File: config.mk
export PLATFORM = ihp-sg13g2
export DESIGN_NAME = hazard_forward_unit_flat
export DESIGN_NICKNAME = d
export VERILOG_FILES = /design/src/rtl/hazard_forward_unit_pkg.sv /design/src/rtl/hazard_forward_unit_if.sv /design/src/rtl/hazard_forward_unit_fwd_select.sv /design/src/rtl/hazard_forward_unit.sv /design/src/flat_wrapper.sv
export SDC_FILE = /design/constraint.sdc
export NUM_CORES = 1
export LEC_CHECK = 0
export BUFFER_PORTS_ARGS = -buffer_cell sg13g2_buf_2
export CORE_MARGIN = 20
export CORE_UTILIZATION = 47
export DETAILED_ROUTE_END_ITERATION = 10
export GPL_TIMING_DRIVEN = 0
export PLACE_DENSITY = 0.78
export SLEW_MARGIN = 20
export SYNTH_ARGS = -nofsm -noshare
export SYNTH_HDL_FRONTEND = slang
export SYNTH_SLANG_ARGS = --single-unit
File: constraint.sdc
create_clock -name clk -period 1.3 [get_ports clk]
set_input_delay 0.26 -clock clk [delete_from_list [all_inputs] [get_ports clk]]
set_output_delay 0.26 -clock clk [all_outputs]
set_load 0.01 [all_outputs]
File: src/rtl/hazard_forward_unit_pkg.sv
// Shared encodings for the pipeline hazard and forwarding controller.
package hazard_forward_unit_pkg;

  typedef enum logic [1:0] {
    FWD_RF    = 2'd0,
    FWD_MEMWB = 2'd1,
    FWD_EXMEM = 2'd2
  } fwd_sel_e;

  typedef enum logic [1:0] {
    RUN    = 2'd0,
    STALL  = 2'd1,
    HALTED = 2'd2
  } hfu_state_e;

  // Wide enough for the largest reload value, LOAD_STALL_CYCLES-1 = 2.
  localparam int unsigned BUBBLE_CNT_W = 2;

  typedef struct packed {
    logic pc_stall;
    logic ifid_stall;
    logic idex_bubble;
    logic ifid_flush;
    logic halted;
  } ctrl_t;

endpackage

File: src/rtl/hazard_forward_unit_if.sv
// ID-stage hazard bus: pipeline side drives the stage info, the unit answers with controls.
interface hazard_forward_unit_if #(
  parameter int REG_ADDR_W = 2,
  parameter int NUM_SRC    = 2,
  parameter int CNT_W      = 16
);

  logic [NUM_SRC*REG_ADDR_W-1:0] id_rs;
  logic [NUM_SRC-1:0]            id_rs_used;
  logic                          id_jump;
  logic [REG_ADDR_W-1:0]         ex_rd;
  logic                          ex_reg_write;
  logic                          ex_mem_read;
  logic [REG_ADDR_W-1:0]         mem_rd;
  logic                          mem_reg_write;
  logic                          ex_branch_taken;
  logic                          wb_halt;

  logic [NUM_SRC*2-1:0]          fwd_sel;
  logic                          pc_stall;
  logic                          ifid_stall;
  logic                          idex_bubble;
  logic                          ifid_flush;
  logic                          halted;
  logic [CNT_W-1:0]              stall_count;
  logic [CNT_W-1:0]              flush_count;

  modport master (
    output id_rs, id_rs_used, id_jump, ex_rd, ex_reg_write, ex_mem_read,
           mem_rd, mem_reg_write, ex_branch_taken, wb_halt,
    input  fwd_sel, pc_stall, ifid_stall, idex_bubble, ifid_flush, halted,
           stall_count, flush_count
  );

  modport slave (
    input  id_rs, id_rs_used, id_jump, ex_rd, ex_reg_write, ex_mem_read,
           mem_rd, mem_reg_write, ex_branch_taken, wb_halt,
    output fwd_sel, pc_stall, ifid_stall, idex_bubble, ifid_flush, halted,
           stall_count, flush_count
  );

endinterface

File: src/rtl/hazard_forward_unit_fwd_select.sv
// Per-source comparator: forwarding select and load-use hit for one ID operand.
module hazard_forward_unit_fwd_select
  import hazard_forward_unit_pkg::*;
#(
  parameter int REG_ADDR_W = 2
) (
  input  logic [REG_ADDR_W-1:0] i_rs,
  input  logic                  i_rs_used,
  input  logic [REG_ADDR_W-1:0] i_ex_rd,
  input  logic                  i_ex_reg_write,
  input  logic                  i_ex_mem_read,
  input  logic [REG_ADDR_W-1:0] i_mem_rd,
  input  logic                  i_mem_reg_write,
  output fwd_sel_e              o_sel,
  output logic                  o_load_use
);

  logic w_ex_hit;
  logic w_mem_hit;

  // Register 0 is ordinary storage here, so no zero-index exclusion.
  assign w_ex_hit   = i_rs_used && i_ex_reg_write  && (i_rs == i_ex_rd);
  assign w_mem_hit  = i_rs_used && i_mem_reg_write && (i_rs == i_mem_rd);
  assign o_load_use = w_ex_hit && i_ex_mem_read;

  always_comb begin
    // NOTE: default first so every path assigns o_sel and no latch is inferred.
    o_sel = FWD_RF;
    if (w_ex_hit) begin
      o_sel = FWD_EXMEM;
    end else if (w_mem_hit) begin
      o_sel = FWD_MEMWB;
    end
  end

endmodule

File: src/rtl/hazard_forward_unit.sv
// Hazard/forwarding controller beside ID: registered forwarding selects, load-use
// bubbles, branch/jump flushes, HLT freeze and saturating statistics.
module hazard_forward_unit
  import hazard_forward_unit_pkg::*;
#(
  parameter int REG_ADDR_W        = 2,
  parameter int NUM_SRC           = 2,
  parameter int LOAD_STALL_CYCLES = 1,
  parameter int CNT_W             = 16
) (
  input logic                  clk,
  input logic                  reset,
  hazard_forward_unit_if.slave bus
);

  localparam logic [BUBBLE_CNT_W-1:0] STALL_RELOAD = BUBBLE_CNT_W'(LOAD_STALL_CYCLES - 1);
  localparam logic [BUBBLE_CNT_W-1:0] BUBBLE_ONE   = BUBBLE_CNT_W'(1);
  localparam logic [CNT_W-1:0]        CNT_ONE      = CNT_W'(1);

  logic [NUM_SRC-1:0][1:0]  w_sel;
  logic [NUM_SRC-1:0]       w_load_use_src;
  logic                     w_load_use;
  logic                     w_fwd_kill;
  logic                     w_stall_evt;
  ctrl_t                    w_ctrl;

  hfu_state_e               r_state;
  hfu_state_e               w_state_nxt;
  logic [BUBBLE_CNT_W-1:0]  r_bubble_cnt;
  logic [BUBBLE_CNT_W-1:0]  w_bubble_cnt_nxt;
  logic [NUM_SRC*2-1:0]     r_fwd_sel;
  logic [CNT_W-1:0]         r_stall_count;
  logic [CNT_W-1:0]         r_flush_count;

  for (genvar k = 0; k < NUM_SRC; k++) begin : g_src
    hazard_forward_unit_fwd_select #(
      .REG_ADDR_W(REG_ADDR_W)
    ) u_fwd_select (
      .i_rs           (bus.id_rs[k*REG_ADDR_W +: REG_ADDR_W]),
      .i_rs_used      (bus.id_rs_used[k]),
      .i_ex_rd        (bus.ex_rd),
      .i_ex_reg_write (bus.ex_reg_write),
      .i_ex_mem_read  (bus.ex_mem_read),
      .i_mem_rd       (bus.mem_rd),
      .i_mem_reg_write(bus.mem_reg_write),
      .o_sel          (w_sel[k]),
      .o_load_use     (w_load_use_src[k])
    );
  end

  assign w_load_use = |w_load_use_src;

  always_ff @(posedge clk or posedge reset) begin
    if (reset) begin
      r_state      <= RUN;
      r_bubble_cnt <= '0;
    end else begin
      // NOTE: sequential state is updated with non-blocking assignments only.
      r_state      <= w_state_nxt;
      r_bubble_cnt <= w_bubble_cnt_nxt;
    end
  end

  always_comb begin
    w_state_nxt      = r_state;
    w_bubble_cnt_nxt = r_bubble_cnt;
    case (r_state)
      RUN: begin
        // The hazard cycle itself is the first bubble; STALL supplies the rest.
        if (!bus.ex_branch_taken && w_load_use && (LOAD_STALL_CYCLES > 1)) begin
          w_state_nxt      = STALL;
          w_bubble_cnt_nxt = STALL_RELOAD;
        end
      end
      STALL: begin
        if (bus.ex_branch_taken || (r_bubble_cnt <= BUBBLE_ONE)) begin
          w_state_nxt      = RUN;
          w_bubble_cnt_nxt = '0;
        end else begin
          w_bubble_cnt_nxt = r_bubble_cnt - BUBBLE_ONE;
        end
      end
      default: ;
    endcase
    if (bus.wb_halt) begin
      w_state_nxt      = HALTED;
      w_bubble_cnt_nxt = '0;
    end
  end

  always_comb begin
    w_ctrl      = '0;
    w_stall_evt = 1'b0;
    case (r_state)
      RUN: begin
        if (bus.ex_branch_taken) begin
          w_ctrl.ifid_flush  = 1'b1;
          w_ctrl.idex_bubble = 1'b1;
        end else if (w_load_use) begin
          w_ctrl.pc_stall    = 1'b1;
          w_ctrl.ifid_stall  = 1'b1;
          w_ctrl.idex_bubble = 1'b1;
          w_stall_evt        = 1'b1;
        end else if (bus.id_jump) begin
          w_ctrl.ifid_flush  = 1'b1;
        end
      end
      STALL: begin
        if (bus.ex_branch_taken) begin
          w_ctrl.ifid_flush  = 1'b1;
          w_ctrl.idex_bubble = 1'b1;
        end else begin
          w_ctrl.pc_stall    = 1'b1;
          w_ctrl.ifid_stall  = 1'b1;
          w_ctrl.idex_bubble = 1'b1;
          w_stall_evt        = 1'b1;
        end
      end
      HALTED: begin
        w_ctrl.pc_stall    = 1'b1;
        w_ctrl.ifid_stall  = 1'b1;
        w_ctrl.idex_bubble = 1'b1;
        w_ctrl.halted      = 1'b1;
      end
      default: ;
    endcase
  end

  // A bubbled or flushed ID slot never reaches EX, so its select is dropped.
  assign w_fwd_kill = w_ctrl.idex_bubble | w_ctrl.ifid_flush;

  always_ff @(posedge clk or posedge reset) begin
    if (reset) begin
      r_fwd_sel <= '0;
    end else begin
      for (int k = 0; k < NUM_SRC; k++) begin
        r_fwd_sel[k*2 +: 2] <= w_fwd_kill ? FWD_RF : w_sel[k];
      end
    end
  end

  always_ff @(posedge clk or posedge reset) begin
    if (reset) begin
      r_stall_count <= '0;
      r_flush_count <= '0;
    end else begin
      if (w_stall_evt && (r_stall_count != '1)) begin
        r_stall_count <= r_stall_count + CNT_ONE;
      end
      if (w_ctrl.ifid_flush && (r_flush_count != '1)) begin
        r_flush_count <= r_flush_count + CNT_ONE;
      end
    end
  end

  assign bus.fwd_sel     = r_fwd_sel;
  assign bus.pc_stall    = w_ctrl.pc_stall;
  assign bus.ifid_stall  = w_ctrl.ifid_stall;
  assign bus.idex_bubble = w_ctrl.idex_bubble;
  assign bus.ifid_flush  = w_ctrl.ifid_flush;
  assign bus.halted      = w_ctrl.halted;
  assign bus.stall_count = r_stall_count;
  assign bus.flush_count = r_flush_count;

endmodule

File: src/flat_wrapper.sv
// flat-port wrapper written by rule: the top's interface ports become plain ports
module hazard_forward_unit_flat import hazard_forward_unit_pkg::*;
#(
  parameter int REG_ADDR_W        = 2,
  parameter int NUM_SRC           = 2,
  parameter int LOAD_STALL_CYCLES = 1,
  parameter int CNT_W             = 16
)
  (clk, reset, bus_id_rs, bus_id_rs_used, bus_id_jump, bus_ex_rd, bus_ex_reg_write, bus_ex_mem_read, bus_mem_rd, bus_mem_reg_write, bus_ex_branch_taken, bus_wb_halt, bus_fwd_sel, bus_pc_stall, bus_ifid_stall, bus_idex_bubble, bus_ifid_flush, bus_halted, bus_stall_count, bus_flush_count);
  hazard_forward_unit_if #(.REG_ADDR_W(REG_ADDR_W), .NUM_SRC(NUM_SRC), .CNT_W(CNT_W)) bus_i ();
  input logic clk;
  input logic reset;
  input wire logic [$bits(bus_i.id_rs)-1:0] bus_id_rs;
  input wire logic [$bits(bus_i.id_rs_used)-1:0] bus_id_rs_used;
  input wire logic [$bits(bus_i.id_jump)-1:0] bus_id_jump;
  input wire logic [$bits(bus_i.ex_rd)-1:0] bus_ex_rd;
  input wire logic [$bits(bus_i.ex_reg_write)-1:0] bus_ex_reg_write;
  input wire logic [$bits(bus_i.ex_mem_read)-1:0] bus_ex_mem_read;
  input wire logic [$bits(bus_i.mem_rd)-1:0] bus_mem_rd;
  input wire logic [$bits(bus_i.mem_reg_write)-1:0] bus_mem_reg_write;
  input wire logic [$bits(bus_i.ex_branch_taken)-1:0] bus_ex_branch_taken;
  input wire logic [$bits(bus_i.wb_halt)-1:0] bus_wb_halt;
  output wire logic [$bits(bus_i.fwd_sel)-1:0] bus_fwd_sel;
  output wire logic [$bits(bus_i.pc_stall)-1:0] bus_pc_stall;
  output wire logic [$bits(bus_i.ifid_stall)-1:0] bus_ifid_stall;
  output wire logic [$bits(bus_i.idex_bubble)-1:0] bus_idex_bubble;
  output wire logic [$bits(bus_i.ifid_flush)-1:0] bus_ifid_flush;
  output wire logic [$bits(bus_i.halted)-1:0] bus_halted;
  output wire logic [$bits(bus_i.stall_count)-1:0] bus_stall_count;
  output wire logic [$bits(bus_i.flush_count)-1:0] bus_flush_count;
  assign bus_i.id_rs = bus_id_rs;
  assign bus_i.id_rs_used = bus_id_rs_used;
  assign bus_i.id_jump = bus_id_jump;
  assign bus_i.ex_rd = bus_ex_rd;
  assign bus_i.ex_reg_write = bus_ex_reg_write;
  assign bus_i.ex_mem_read = bus_ex_mem_read;
  assign bus_i.mem_rd = bus_mem_rd;
  assign bus_i.mem_reg_write = bus_mem_reg_write;
  assign bus_i.ex_branch_taken = bus_ex_branch_taken;
  assign bus_i.wb_halt = bus_wb_halt;
  assign bus_fwd_sel = bus_i.fwd_sel;
  assign bus_pc_stall = bus_i.pc_stall;
  assign bus_ifid_stall = bus_i.ifid_stall;
  assign bus_idex_bubble = bus_i.idex_bubble;
  assign bus_ifid_flush = bus_i.ifid_flush;
  assign bus_halted = bus_i.halted;
  assign bus_stall_count = bus_i.stall_count;
  assign bus_flush_count = bus_i.flush_count;
  hazard_forward_unit #(.REG_ADDR_W(REG_ADDR_W), .NUM_SRC(NUM_SRC), .LOAD_STALL_CYCLES(LOAD_STALL_CYCLES), .CNT_W(CNT_W)) u_core (.clk(clk), .reset(reset), .bus(bus_i));
endmodule
* Yosys cells after proc, flatten, opt, wreduce, memory -nomap -nowiden *
Index checks and enable logic that the tools add are counted.

word-level totals
  flip-flop bits (word level) = 40
  latch bits = 0
  output and inout bits = 41
  bits in read-only memories = 0
  memories = 0
  bits in writable memories = 0

cells by class
  $add $sub $neg = 3
  eq/ne operators = 8
  bitwise operators = 1
  reduce and logical (&&, ||, !) cells = 18
  multiply operators = 0
  muxes and demuxes = 26
  shift operators = 0
  $lt $le $gt $ge = 1
  divide/modulo/power cells = 0

operators with widths
  operator                 count
  $add A16 B1 Y16 const B  2
  $ne A16 B16 Y1 const B   2
  $mux W2                  13
  $logic_and A1 B1 Y1      12
  $mux W1                  9
  $pmux W3 S3              1
  $eq A2 B2 Y1             4
  $pmux W1 S2              2
  $reduce_bool A2 Y1       2
  $mux W3                  1
  $eq A2 B1 Y1 const B     1
  $eq A2 B2 Y1 const B     1
  $le A2 B1 Y1 const B     1
  $logic_not A2 Y1         1
  $reduce_and A2 Y1        1
  $reduce_or A2 Y1         1
  $sub A2 B1 Y2 const B    1
  $logic_or A1 B1 Y1       1
  $or A1 B1 Y1             1

* Longest topological paths before layout *
Gate-level depths: netlist (run 1).

  depth after elaboration = 9
  depth in mapped cells = 6
  depth with buffers taken out = 5

* Hierarchy *
Synthesis (run 1) repeated with hierarchy kept, for this count alone.

second synthesis, totals
  cells, all modules = 193
  area, all modules = 3467.3 um^2

by module, submodules not included
  module                          area an instance (um^2)  cells an instance  times used  sequential area each (um^2)
  hazard_forward_unit             3253.2                   175                1           1812.6
  hazard_forward_unit_fwd_select  107.0                    9                  2           0.0

* Worst setup path after synthesis (run 1) *
No wires, ideal clock.

  kind = input to output
  start = input port bus_ex_rd[1]
  end = output port bus_pc_stall
  path buffers = 2
  required time = 1040 ps
  data arrival time = 1009 ps
  stages = 6
  slack = 31 ps
  path through = xor2_1 > or3_1 > a21oi_1 > buf_2 > or2_1 > buf_1

on the way
  cells in the longest elaborated chain, start to end = 7
  elaborated cells on any way between the ends = 10
  those cells by class = eq/ne (2); mux (3); reduce/logical (5)

RTL lines
  what                  RTL line                              RTL
  start, declared       flat_wrapper.sv:16                    input wire logic [$bits(bus_i.ex_rd)-1:0] bus_ex_rd;
  $eq A2 B2 Y1          hazard_forward_unit_fwd_select.sv:22  assign w_ex_hit = i_rs_used && i_ex_reg_write && (i_rs == i_ex_rd);
  $logic_and A1 B1 Y1   hazard_forward_unit_fwd_select.sv:22
  $logic_and A1 B1 Y1   hazard_forward_unit_fwd_select.sv:24  assign o_load_use = w_ex_hit && i_ex_mem_read;
  $reduce_or A2 Y1 (*)  hazard_forward_unit.sv:51             assign w_load_use = |w_load_use_src;
  $mux W3 (*)           hazard_forward_unit.sv:99             end else if (w_load_use) begin
  $mux W2 (*)           hazard_forward_unit.sv:96             if (bus.ex_branch_taken) begin
  $pmux W3 S3 (*)       hazard_forward_unit.sv:94             case (r_state)
  end, declared         flat_wrapper.sv:24                    output wire logic [$bits(bus_i.pc_stall)-1:0] bus_pc_stall;

Every way passes the cells marked *; elsewhere a longest branch is shown, timed or not.

* Final worst setup path (run 1) *
  start = input port bus_id_rs[3]
  end = output port bus_ifid_flush

on the way
  cells in the longest elaborated chain, start to end = 7

RTL lines
  what                 RTL line                              RTL
  start, declared      flat_wrapper.sv:13                    input wire logic [$bits(bus_i.id_rs)-1:0] bus_id_rs;
  $eq A2 B2 Y1         hazard_forward_unit_fwd_select.sv:22
  $logic_and A1 B1 Y1  hazard_forward_unit_fwd_select.sv:22
  $logic_and A1 B1 Y1  hazard_forward_unit_fwd_select.sv:24
  $reduce_or A2 Y1     hazard_forward_unit.sv:51
  $mux W1              hazard_forward_unit.sv:99
  $mux W2              hazard_forward_unit.sv:96
  $pmux W1 S2          hazard_forward_unit.sv:94
  end, declared        flat_wrapper.sv:27                    output wire logic [$bits(bus_i.ifid_flush)-1:0] bus_ifid_flush;

No other way between the ends.

==> impl_metrics.py, run 1 <==
metrics = {
    "pwr": {
        "seq_power_share": 0.714,
        "switchingPower_mw": 0.317,
        "p_leak_nw": 176,
        "clockPowerShare": 0.241,
        "p_total_mw": 2.17,
        "ir_worst_vdd_mv": 2.31,
        "sw_frac_of_total": 0.146,
        "p_per_area_nw_per_um2": 502,
        "combPwrFrac": 0.045,
        "p_int_mw": 1.85,
    },
    "timing": {
        "period_minus_slack_ns": 1.30,
        "tightest_slew_ns": 0.227,
        "hold_viol": 0,
        "fin_crit_sh": 1.00,
        "rsz0062_at_grt": "true",
        "setup_tns_ns": -0.00495,
        "fmax_mhz": 766,
        "skew_ns": 0.00583,
        "slew-limit-headroom": 0.909,
        "setup_viol": 1,
        "drv_fanout": 0,
        "slew_violations": 0,
        "setup_ws_ns": -0.00495,
    },
    "hold_path": {
        "hp-class": "in -> reg",
    },
    "finish": {
        "nets": 284,
        "multi_input_area_um2": 1460,
        "finalNonFillerCells": 267,
        "antenna_cells": 0,
        "drive_gt1_frac": 0.307,
        "fill_cells": 309,
        "regArea_um2": 1810,
        "area_growth_pct": 30.4,
        "finalInstanceArea_um2": 4320,
    },
    "cts": {
        "cts_root_buffer": "buf_4",
        "clockBufferDepth": 2,
        "clkSlewWorstSetupHoldPaths_ns": 0.04,
        "cts_tree": "done",
        "clock_latency_ns": 0.22,
        "numCtsBuffers": 9,
        "clock_sinks": 37,
        "htree_levels": 3,
    },
    "placement": {
        "pre_cts_slack_ns": -0.369,
        "place_area_um2": 3900,
        "place.gp.congestion": 0.530,
        "dp.cells": 238,
        "hpwlAfterDp_mm": 5.04,
        "numPortBuffers": 58,
    },
    "routing": {
        "viasPerCell": 5.70,
        "num_vias": 1523,
        "final_antenna_net_count": 0,
        "post-route-drc-count": 0,
        "wl_metal2_mm": 3.79,
        "wl_mm": 6.73,
        "wl_per_cell_um": 25.2,
        "firstDrtPassIters": 4,
        "route.metal4.wl_um": 99,
        "wl_metal3_mm": 2.84,
        "first_iter_violations": 78,
    },
    "yosys": {
        "syn_area_per_cell_um2": 19.3,
        "ys_ff_latch": 37,
        "synth_seq_area_share": 0.547,
        "synthTopCellsByCount": "dfrbpq_1 (37), xnor2_1 (24), nand2_1 (16)",
        "ys_warn_count": 1,
        "syn-cell-area_um2": 3310,
        "synth.top_cell.area_share": 0.547,
        "synth_fp_nets": 190,
        "synth_most_common_cell": "dfrbpq_1",
        "synth_cell_type_count": 26,
        "synth_area_leaders": "dfrbpq_1 (55%), xnor2_1 (11%), nand4_1 (4.3%), nand3_1 (4.1%), mux2_1 (3.8%)",
        "syn-instance-count": 172,
        "yosys.area.top_type": "dfrbpq_1",
        "ys.flop_type": "dfrbpq_1",
    },
    "die": {
        "coreArea_um2": 6630,
        "start_util": 0.499,
        "die_height_um": 124,
        "boundaryPins": 59,
        "dieArea_um2": 15400,
        "num_tap_cells": 0,
        "die_x_um": 124,
        "num_rows": 21,
    },
    "grt": {
        "grt_pass1_wl_mm": 10.1,
        "antenna_found_initial": 0,
        "grt_max_degree": 9,
        "grt_pass1_vias": 1540,
        "grt.overflow.total": 0,
        "grt_util_all_layers": 0.0600,
    },
    "setup_path": {
        "crit_path_start_kind": "input pin",
        "arrival_ns": 1.04,
        "worstSetupPathType": "in -> out",
        "worstPathRequired_ns": 1.04,
        "crit_start": "bus_id_rs[3]",
        "reg2reg_slack_ns": 0.10,
        "r2r_start": "u_core.bus.stall_count[2]",
        "cp-endpoint": "bus_ifid_flush",
        "r2r_end": "u_core.bus.stall_count[10]",
        "r2r_cells": 6,
        "critPathCaptureType": "output pin",
        "cp_max_fo": 7,
    },
    "flow_run": {
        "maxCapViolCount": 0,
    },
    "run_status": {
        "violations": "setup timing",
        "outcome": "finished, violations left",
    },
}
[stage by stage]
step	hold slack (ns)	utilization
2_1_floorplan	0.294	-
3_3_place_gp	0.281	0.579
3_5_place_dp	0.286	0.588
4_1_cts	0.191	0.632
5_1_grt	0.187	0.651
6_report	0.200	0.651
[cell type report]
cell class,count,share of cell area
Timing Repair Buffer,86,0.197
Clock inverter,3,0.00378
Sequential cell,37,0.420
Buffer,1,0.00210
Inverter,6,0.00756
Clock buffer,9,0.0303
Multi-Input combinational cell,125,0.339
[layout by cell type, fill, tap and decap left out, types with 8 or more instances in the layout]
master	instances
xnor2_1	24
nand3_1	15
and2_1	8
nand4_1	13
inv_1	9
buf_4	11
nand2_1	15
dfrbpq_1	36
buf_1	22
buf_2	56
[registers in the layout, indices dropped and copies added (netlist names)]
| signal | count |
|---|---|
| u_core.bus.fwd_sel | 4 |
| u_core.bus.flush_count | 16 |
| u_core.r_state | 1 |
| u_core.bus.stall_count | 16 |
[cell families (layout without fill, tap and decap cells)]
| logic type | after synthesis | after routing | synth area share |
|---|---|---|---|
| muxes | 7 | 7 | 0.0384 |
| xor gates and xnor gates | 29 | 29 | 0.127 |
| and+or+nand+nor | 80 | 80 | 0.238 |
| AOI/OAI and AO/OA | 9 | 9 | 0.0296 |
| buffers and inverters | 10 | 105 | 0.0197 |
| DFF | 37 | 37 | 0.547 |
[power groups by stage]
stage | combinational, mW | sequential [mW] | clock [mW]
final | 0.0978 | 1.55 | 0.522
after global routing | 0.105 | 1.55 | 0.574
after CTS | 0.0920 | 1.55 | 0.537
after detailed placement | 0.0818 | 1.57 | 0
after global placement | 0.0747 | 1.57 | 0
after floorplan | 0.0360 | 1.57 | 0
[per-layer routing]
layer   share of wire  global-route usage
Metal4          0.015            0.000304
Metal5              0                   0
Metal2           0.56               0.158
Metal3           0.42              0.0902
[worst max-delay path, cell delays in order]
cell and delay, ns:
buf_8 0.06, xor2_1 0.12, nor4_1 0.24, nor4_2 0.10, buf_2 0.11, buf_8 0.08
buf_8 0.07
[how the worst min path moves through the flow]
| stage | startpoint | to | depth (start not counted) |
|---|---|---|---|
| after floorplan | u_core.bus.stall_count[3] | u_core.bus.stall_count[3] | 1 |
| after global placement | u_core.bus.flush_count[11] | u_core.bus.flush_count[11] | 1 |
| after detailed placement | u_core.bus.flush_count[7] | u_core.bus.flush_count[7] | 1 |
| after CTS | bus_id_rs_used[0] | u_core.bus.fwd_sel[0] | 3 |
| after global routing | bus_id_rs_used[0] | u_core.bus.fwd_sel[0] | 3 |
| final | bus_id_rs_used[0] | u_core.bus.fwd_sel[0] | 3 |
[what timing repair did]
item,4_1_cts,5_1_grt
setup buffers,9,12
setup endpoints to repair,12,16
hold buffers,0,0
gates resized for setup,12,9
pin swaps,4,10
(Power assumes the default switching activity.)
==> run 2: changes to the inputs <==
--- a/config.mk
+++ b/config.mk
@@ -11,6 +11,7 @@
 export DETAILED_ROUTE_END_ITERATION = 10
 export GPL_TIMING_DRIVEN = 0
 export PLACE_DENSITY = 0.78
+export SETUP_SLACK_MARGIN = 0.15
 export SLEW_MARGIN = 20
 export SYNTH_ARGS = -nofsm -noshare
 export SYNTH_HDL_FRONTEND = slang
==> impl_metrics.py, run 2 (synthesis gave the netlist of run 1 again) <==
metrics = {
    "run_status": {
        "outcome": "finished, violations left",
        "violations": "setup timing",
    },
    "die": {
        "start_util": 0.499,
        "boundaryPins": 59,
        "num_rows": 21,
        "num_tap_cells": 0,
        "die_height_um": 124,
        "die_x_um": 124,
        "coreArea_um2": 6630,
        "dieArea_um2": 15400,
    },
    "setup_path": {
        "critPathCaptureType": "register",
        "crit_path_start_kind": "input pin",
        "arrival_ns": 1.55,
        "cp_max_fo": 2,
        "worstPathRequired_ns": 1.41,
        "worstSetupPathType": "in -> reg",
    },
    "timing": {
        "fin_crit_sh": 1.11,
        "drv_fanout": 0,
        "fmax_mhz": 696,
        "period_minus_slack_ns": 1.44,
        "slew_violations": 0,
        "setup_viol": 7,
        "slew-limit-headroom": 0.905,
        "skew_ns": 0.00324,
        "setup_ws_ns": -0.137,
        "rsz0062_at_grt": "true",
        "tightest_slew_ns": 0.238,
        "hold_viol": 0,
    },
    "routing": {
        "post-route-drc-count": 0,
        "viasPerCell": 5.78,
        "first_iter_violations": 94,
        "firstDrtPassIters": 4,
        "num_vias": 1682,
        "final_antenna_net_count": 0,
        "wl_per_cell_um": 26.1,
        "wl_mm": 7.61,
    },
    "pwr": {
        "p_total_mw": 2.19,
        "p_leak_nw": 158,
        "ir_worst_vdd_mv": 3.51,
        "p_per_area_nw_per_um2": 461,
    },
    "finish": {
        "drive_gt1_frac": 0.330,
        "nets": 308,
        "layout.cells.most_common": "buf_2",
        "area_growth_pct": 43.2,
        "antenna_cells": 0,
        "final_cell_mix": "buf_2 (56), buf_1 (41), dfrbpq_1 (27)",
        "finalNonFillerCells": 291,
    },
    "placement": {
        "hpwlAfterDp_mm": 5.14,
        "numPortBuffers": 58,
        "dp.cells": 239,
        "pre_cts_slack_ns": -0.339,
        "place.gp.congestion": 0.543,
    },
    "cts": {
        "htree_levels": 3,
        "clock_latency_ns": 0.22,
        "clockBufferDepth": 2,
        "clock_sinks": 37,
        "cts_hold_buf": 0,
        "cts_tree": "done",
        "cts_root_buffer": "buf_4",
        "numCtsBuffers": 9,
        "clkSlewWorstSetupHoldPaths_ns": 0.04,
    },
    "grt": {
        "antenna_found_initial": 0,
        "grt_pass1_wl_mm": 10.4,
        "grt_pass1_vias": 1557,
        "grt.overflow.total": 0,
        "grt_max_degree": 9,
        "grt_util_all_layers": 0.0619,
    },
    "hold_path": {
        "hp-class": "in -> reg",
    },
    "flow_run": {
        "maxCapViolCount": 0,
    },
}
-- run 2: worst max-delay path, stage by stage --
cell     delay [ns]
buf_16         0.06
xor2_1         0.11
or3_1          0.19
a21oi_2        0.11
buf_1          0.09
buf_1          0.06
buf_1          0.06
buf_1          0.06
buf_1          0.06
buf_1          0.07
buf_1          0.07
buf_2          0.07
nand3_1        0.13
mux2_1         0.16
-- run 2: routing by layer --
layer,share of wire,vias up,wire [µm],track usage
Metal1,-,875,-,-
Metal2,0.57,775,4350,0.164
Metal3,0.41,32,3110,0.0923
Metal5,0,-,0,0
Metal4,0.020,0,152,0
-- run 2: timing repair --
action / 4_1_cts / 5_1_grt
pin swaps: 9 / 20
setup endpoints to repair: 32 / 33
setup buffers: 19 / 21
gates resized for setup: 19 / 25
-- run 2: worst paths after layout --
path                                       startpoint                          to  slack (ns)  cells after the start
max in group asynchronous                       reset       u_core.bus.fwd_sel[1]        0.56                      4
setup / recovery                         bus_id_rs[3]  u_core.bus.stall_count[13]       -0.14                     14
hold reg to reg            u_core.bus.stall_count[10]  u_core.bus.stall_count[10]        0.28                      1
min in group asynchronous                       reset  u_core.bus.flush_count[14]        0.41                      3
setup reg to reg                    u_core.r_state[1]  u_core.bus.stall_count[13]       -0.07                     13
hold / removal                            bus_wb_halt           u_core.r_state[1]        0.21                      2
-- run 2: metrics by stage --
step                setup TNS (ns)   util  cell area, µm²  hold slack (ns)
finish                      -0.461  0.715            4740            0.206
global route                -0.769  0.715            4740            0.195
detailed placement           -4.30  0.592            3920            0.283
CTS                         -0.181  0.656            4350            0.186
global placement             -5.49  0.582            3860            0.279
floorplan                        0      -            3330            0.294
-- run 2: layout make-up --
cell class | instances | area (µm²)
Fill cell | 300 | 1890
Sequential cell | 37 | 1830
Multi-Input combinational cell | 125 | 1450
Timing Repair Buffer | 107 | 1220
Clock buffer | 9 | 131
Buffer | 4 | 63.5
Inverter | 6 | 32.7
Clock inverter | 3 | 16.3
-- run 2: report_power, final --
group	internal (mW)	switching (mW)
Combinational	0.0679	0.0590
Clock	0.260	0.251
Sequential	1.54	0.00597
==> run 3: changes to the inputs <==
--- a/config.mk
+++ b/config.mk
@@ -7,10 +7,10 @@
 export LEC_CHECK = 0
 export BUFFER_PORTS_ARGS = -buffer_cell sg13g2_buf_2
 export CORE_MARGIN = 20
-export CORE_UTILIZATION = 47
+export CORE_UTILIZATION = 50
 export DETAILED_ROUTE_END_ITERATION = 10
 export GPL_TIMING_DRIVEN = 0
-export PLACE_DENSITY = 0.78
+export PLACE_DENSITY = 0.8
 export SETUP_SLACK_MARGIN = 0.15
 export SLEW_MARGIN = 20
 export SYNTH_ARGS = -nofsm -noshare
==> constraint.sdc (replaced) <==
create_clock -name clk -period 1.5 [get_ports clk]
set_input_delay 0.3 -clock clk [delete_from_list [all_inputs] [get_ports clk]]
set_output_delay 0.3 -clock clk [all_outputs]
set_load 0.01 [all_outputs]
==> impl_metrics.py, run 3 (synthesis gave the netlist of run 1 again) <==
metrics = {
    "hold_path": {
        "hp-class": "in -> reg",
    },
    "grt": {
        "antenna_found_initial": 0,
        "use_metal4": 0,
        "grt.overflow.total": 0,
        "grtUsagemetal3": 0.104,
        "grt_pass1_wl_mm": 10.8,
        "grt_util_all_layers": 0.0687,
        "grtUsagemetal2": 0.180,
        "top_usage_layer": "Metal2",
        "grt_max_degree": 9,
        "grt_pass1_vias": 1600,
    },
    "routing": {
        "num_vias": 1663,
        "wl_per_cell_um": 26.8,
        "viasPerCell": 5.98,
        "first_iter_violations": 130,
        "firstDrtPassIters": 4,
        "post-route-drc-count": 0,
        "final_antenna_net_count": 0,
        "wl_mm": 7.46,
    },
    "finish": {
        "layout.cells.most_common": "buf_2",
        "drive_gt1_frac": 0.288,
        "final_cell_mix": "buf_2 (56), dfrbpq_1 (37), buf_1 (32)",
        "area_growth_pct": 35.5,
        "nets": 295,
        "finalInstanceArea_um2": 4490,
        "finalNonFillerCells": 278,
        "antenna_cells": 0,
    },
    "placement": {
        "numPortBuffers": 58,
        "place.gp.congestion": 0.540,
        "dp.cells": 238,
        "place_area_um2": 3900,
        "hpwlAfterDp_mm": 4.98,
    },
    "timing": {
        "tightest_slew_ns": 0.230,
        "setup_viol": 3,
        "drv_fanout": 0,
        "fmax_mhz": 644,
        "setup_ws_ns": -0.0530,
        "period_minus_slack_ns": 1.55,
        "hold_viol": 0,
        "slew_violations": 0,
        "rsz0062_at_grt": "true",
        "slew-limit-headroom": 0.908,
        "skew_ns": 0.00449,
        "fin_crit_sh": 1.04,
    },
    "setup_path": {
        "crit_path_start_kind": "input pin",
        "worstSetupPathType": "in -> reg",
        "worstPathRequired_ns": 1.61,
        "r2r_end": "u_core.bus.stall_count[14]",
        "r2r_cells": 13,
        "r2r_start": "u_core.r_state[1]",
        "arrival_ns": 1.66,
        "cp_max_fo": 2,
        "crit_start": "bus_ex_rd[1]",
        "reg2reg_slack_ns": 0.03,
        "critPathCaptureType": "register",
        "cp-endpoint": "u_core.bus.stall_count[14]",
    },
    "die": {
        "start_util": 0.540,
        "boundaryPins": 59,
        "num_rows": 20,
        "die_height_um": 121,
        "coreArea_um2": 6130,
        "num_tap_cells": 0,
        "dieArea_um2": 14700,
        "die_x_um": 121,
    },
    "cts": {
        "cts_tree": "done",
        "cts_root_buffer": "buf_4",
        "cts_hold_buf": 0,
        "clock_latency_ns": 0.22,
        "clkSlewWorstSetupHoldPaths_ns": 0.04,
        "clock_sinks": 37,
        "htree_levels": 3,
        "clockBufferDepth": 2,
        "numCtsBuffers": 9,
    },
    "run_status": {
        "outcome": "finished, violations left",
        "violations": "setup timing",
    },
    "pwr": {
        "p_total_mw": 1.89,
        "p_leak_nw": 138,
        "ir_worst_vdd_mv": 3.84,
        "p_per_area_nw_per_um2": 422,
    },
    "flow_run": {
        "maxCapViolCount": 0,
    },
}
[run 3: changes by cell type in the layout (fill, tap and decap cells not counted), sizes merged]
cell  previous run  this run
buf            120       107
[run 3: repair_timing]
action	CTS	global route
endpoints found under the setup margin	10	10
setup buffers	16	12
pin swaps	8	14
gates resized for setup	12	10
[run 3: how the worst min path moves through the flow]
stage / startpoint / endpoint / cells past startpoint
6_report: bus_wb_halt / u_core.r_state[1] / 2
3_3_place_gp: u_core.bus.flush_count[11] / u_core.bus.flush_count[11] / 1
3_5_place_dp: u_core.bus.stall_count[10] / u_core.bus.stall_count[10] / 1
2_1_floorplan: u_core.bus.stall_count[3] / u_core.bus.stall_count[3] / 1
4_1_cts: bus_mem_reg_write / u_core.bus.fwd_sel[2] / 3
5_1_grt: bus_wb_halt / u_core.r_state[1] / 2
[run 3: worst max-delay path: stages]
cell     delay [ns]
buf_16         0.06
xor2_1         0.12
or3_1          0.21
a21oi_2        0.09
buf_1          0.08
buf_1          0.07
buf_1          0.06
buf_1          0.07
buf_1          0.08
buf_1          0.07
buf_1          0.07
buf_2          0.08
nand4_1        0.15
mux2_1         0.16
[run 3: power breakdown]
group | internal, mW | switching (mW)
Sequential | 1.33 | 0.00742
Clock | 0.226 | 0.225
Combinational | 0.0567 | 0.0439
Total | 1.62 | 0.276
[run 3: per-stage QoR]
stage	setup slack, ns	hold slack [ns]	TNS [ns]	util
final	-0.0530	0.240	-0.106	0.732
after global routing	-0.118	0.228	-0.399	0.732
after CTS	0.0946	0.233	0	0.697
after detailed placement	-0.221	0.285	-1.46	0.635
after global placement	-0.0862	0.281	-0.149	0.626
after floorplan	0.151	0.294	0	-
[run 3: layout make-up]
| type | instances | area, µm² |
|---|---|---|
| buffer | 4 | 32.7 |
| clock buffer | 9 | 131 |
| clock inverter | 3 | 16.3 |
| fill | 259 | 1650 |
| inverter | 6 | 32.7 |
| multi-input combinational | 125 | 1450 |
| sequential | 37 | 1810 |
| timing repair buffer | 94 | 1010 |
[run 3: metal layers]
layer   up-vias  wire, µm
Metal5        -         0
Metal4        0       231
Metal3       46      3090
Metal2      769      4140
Metal1      848         -
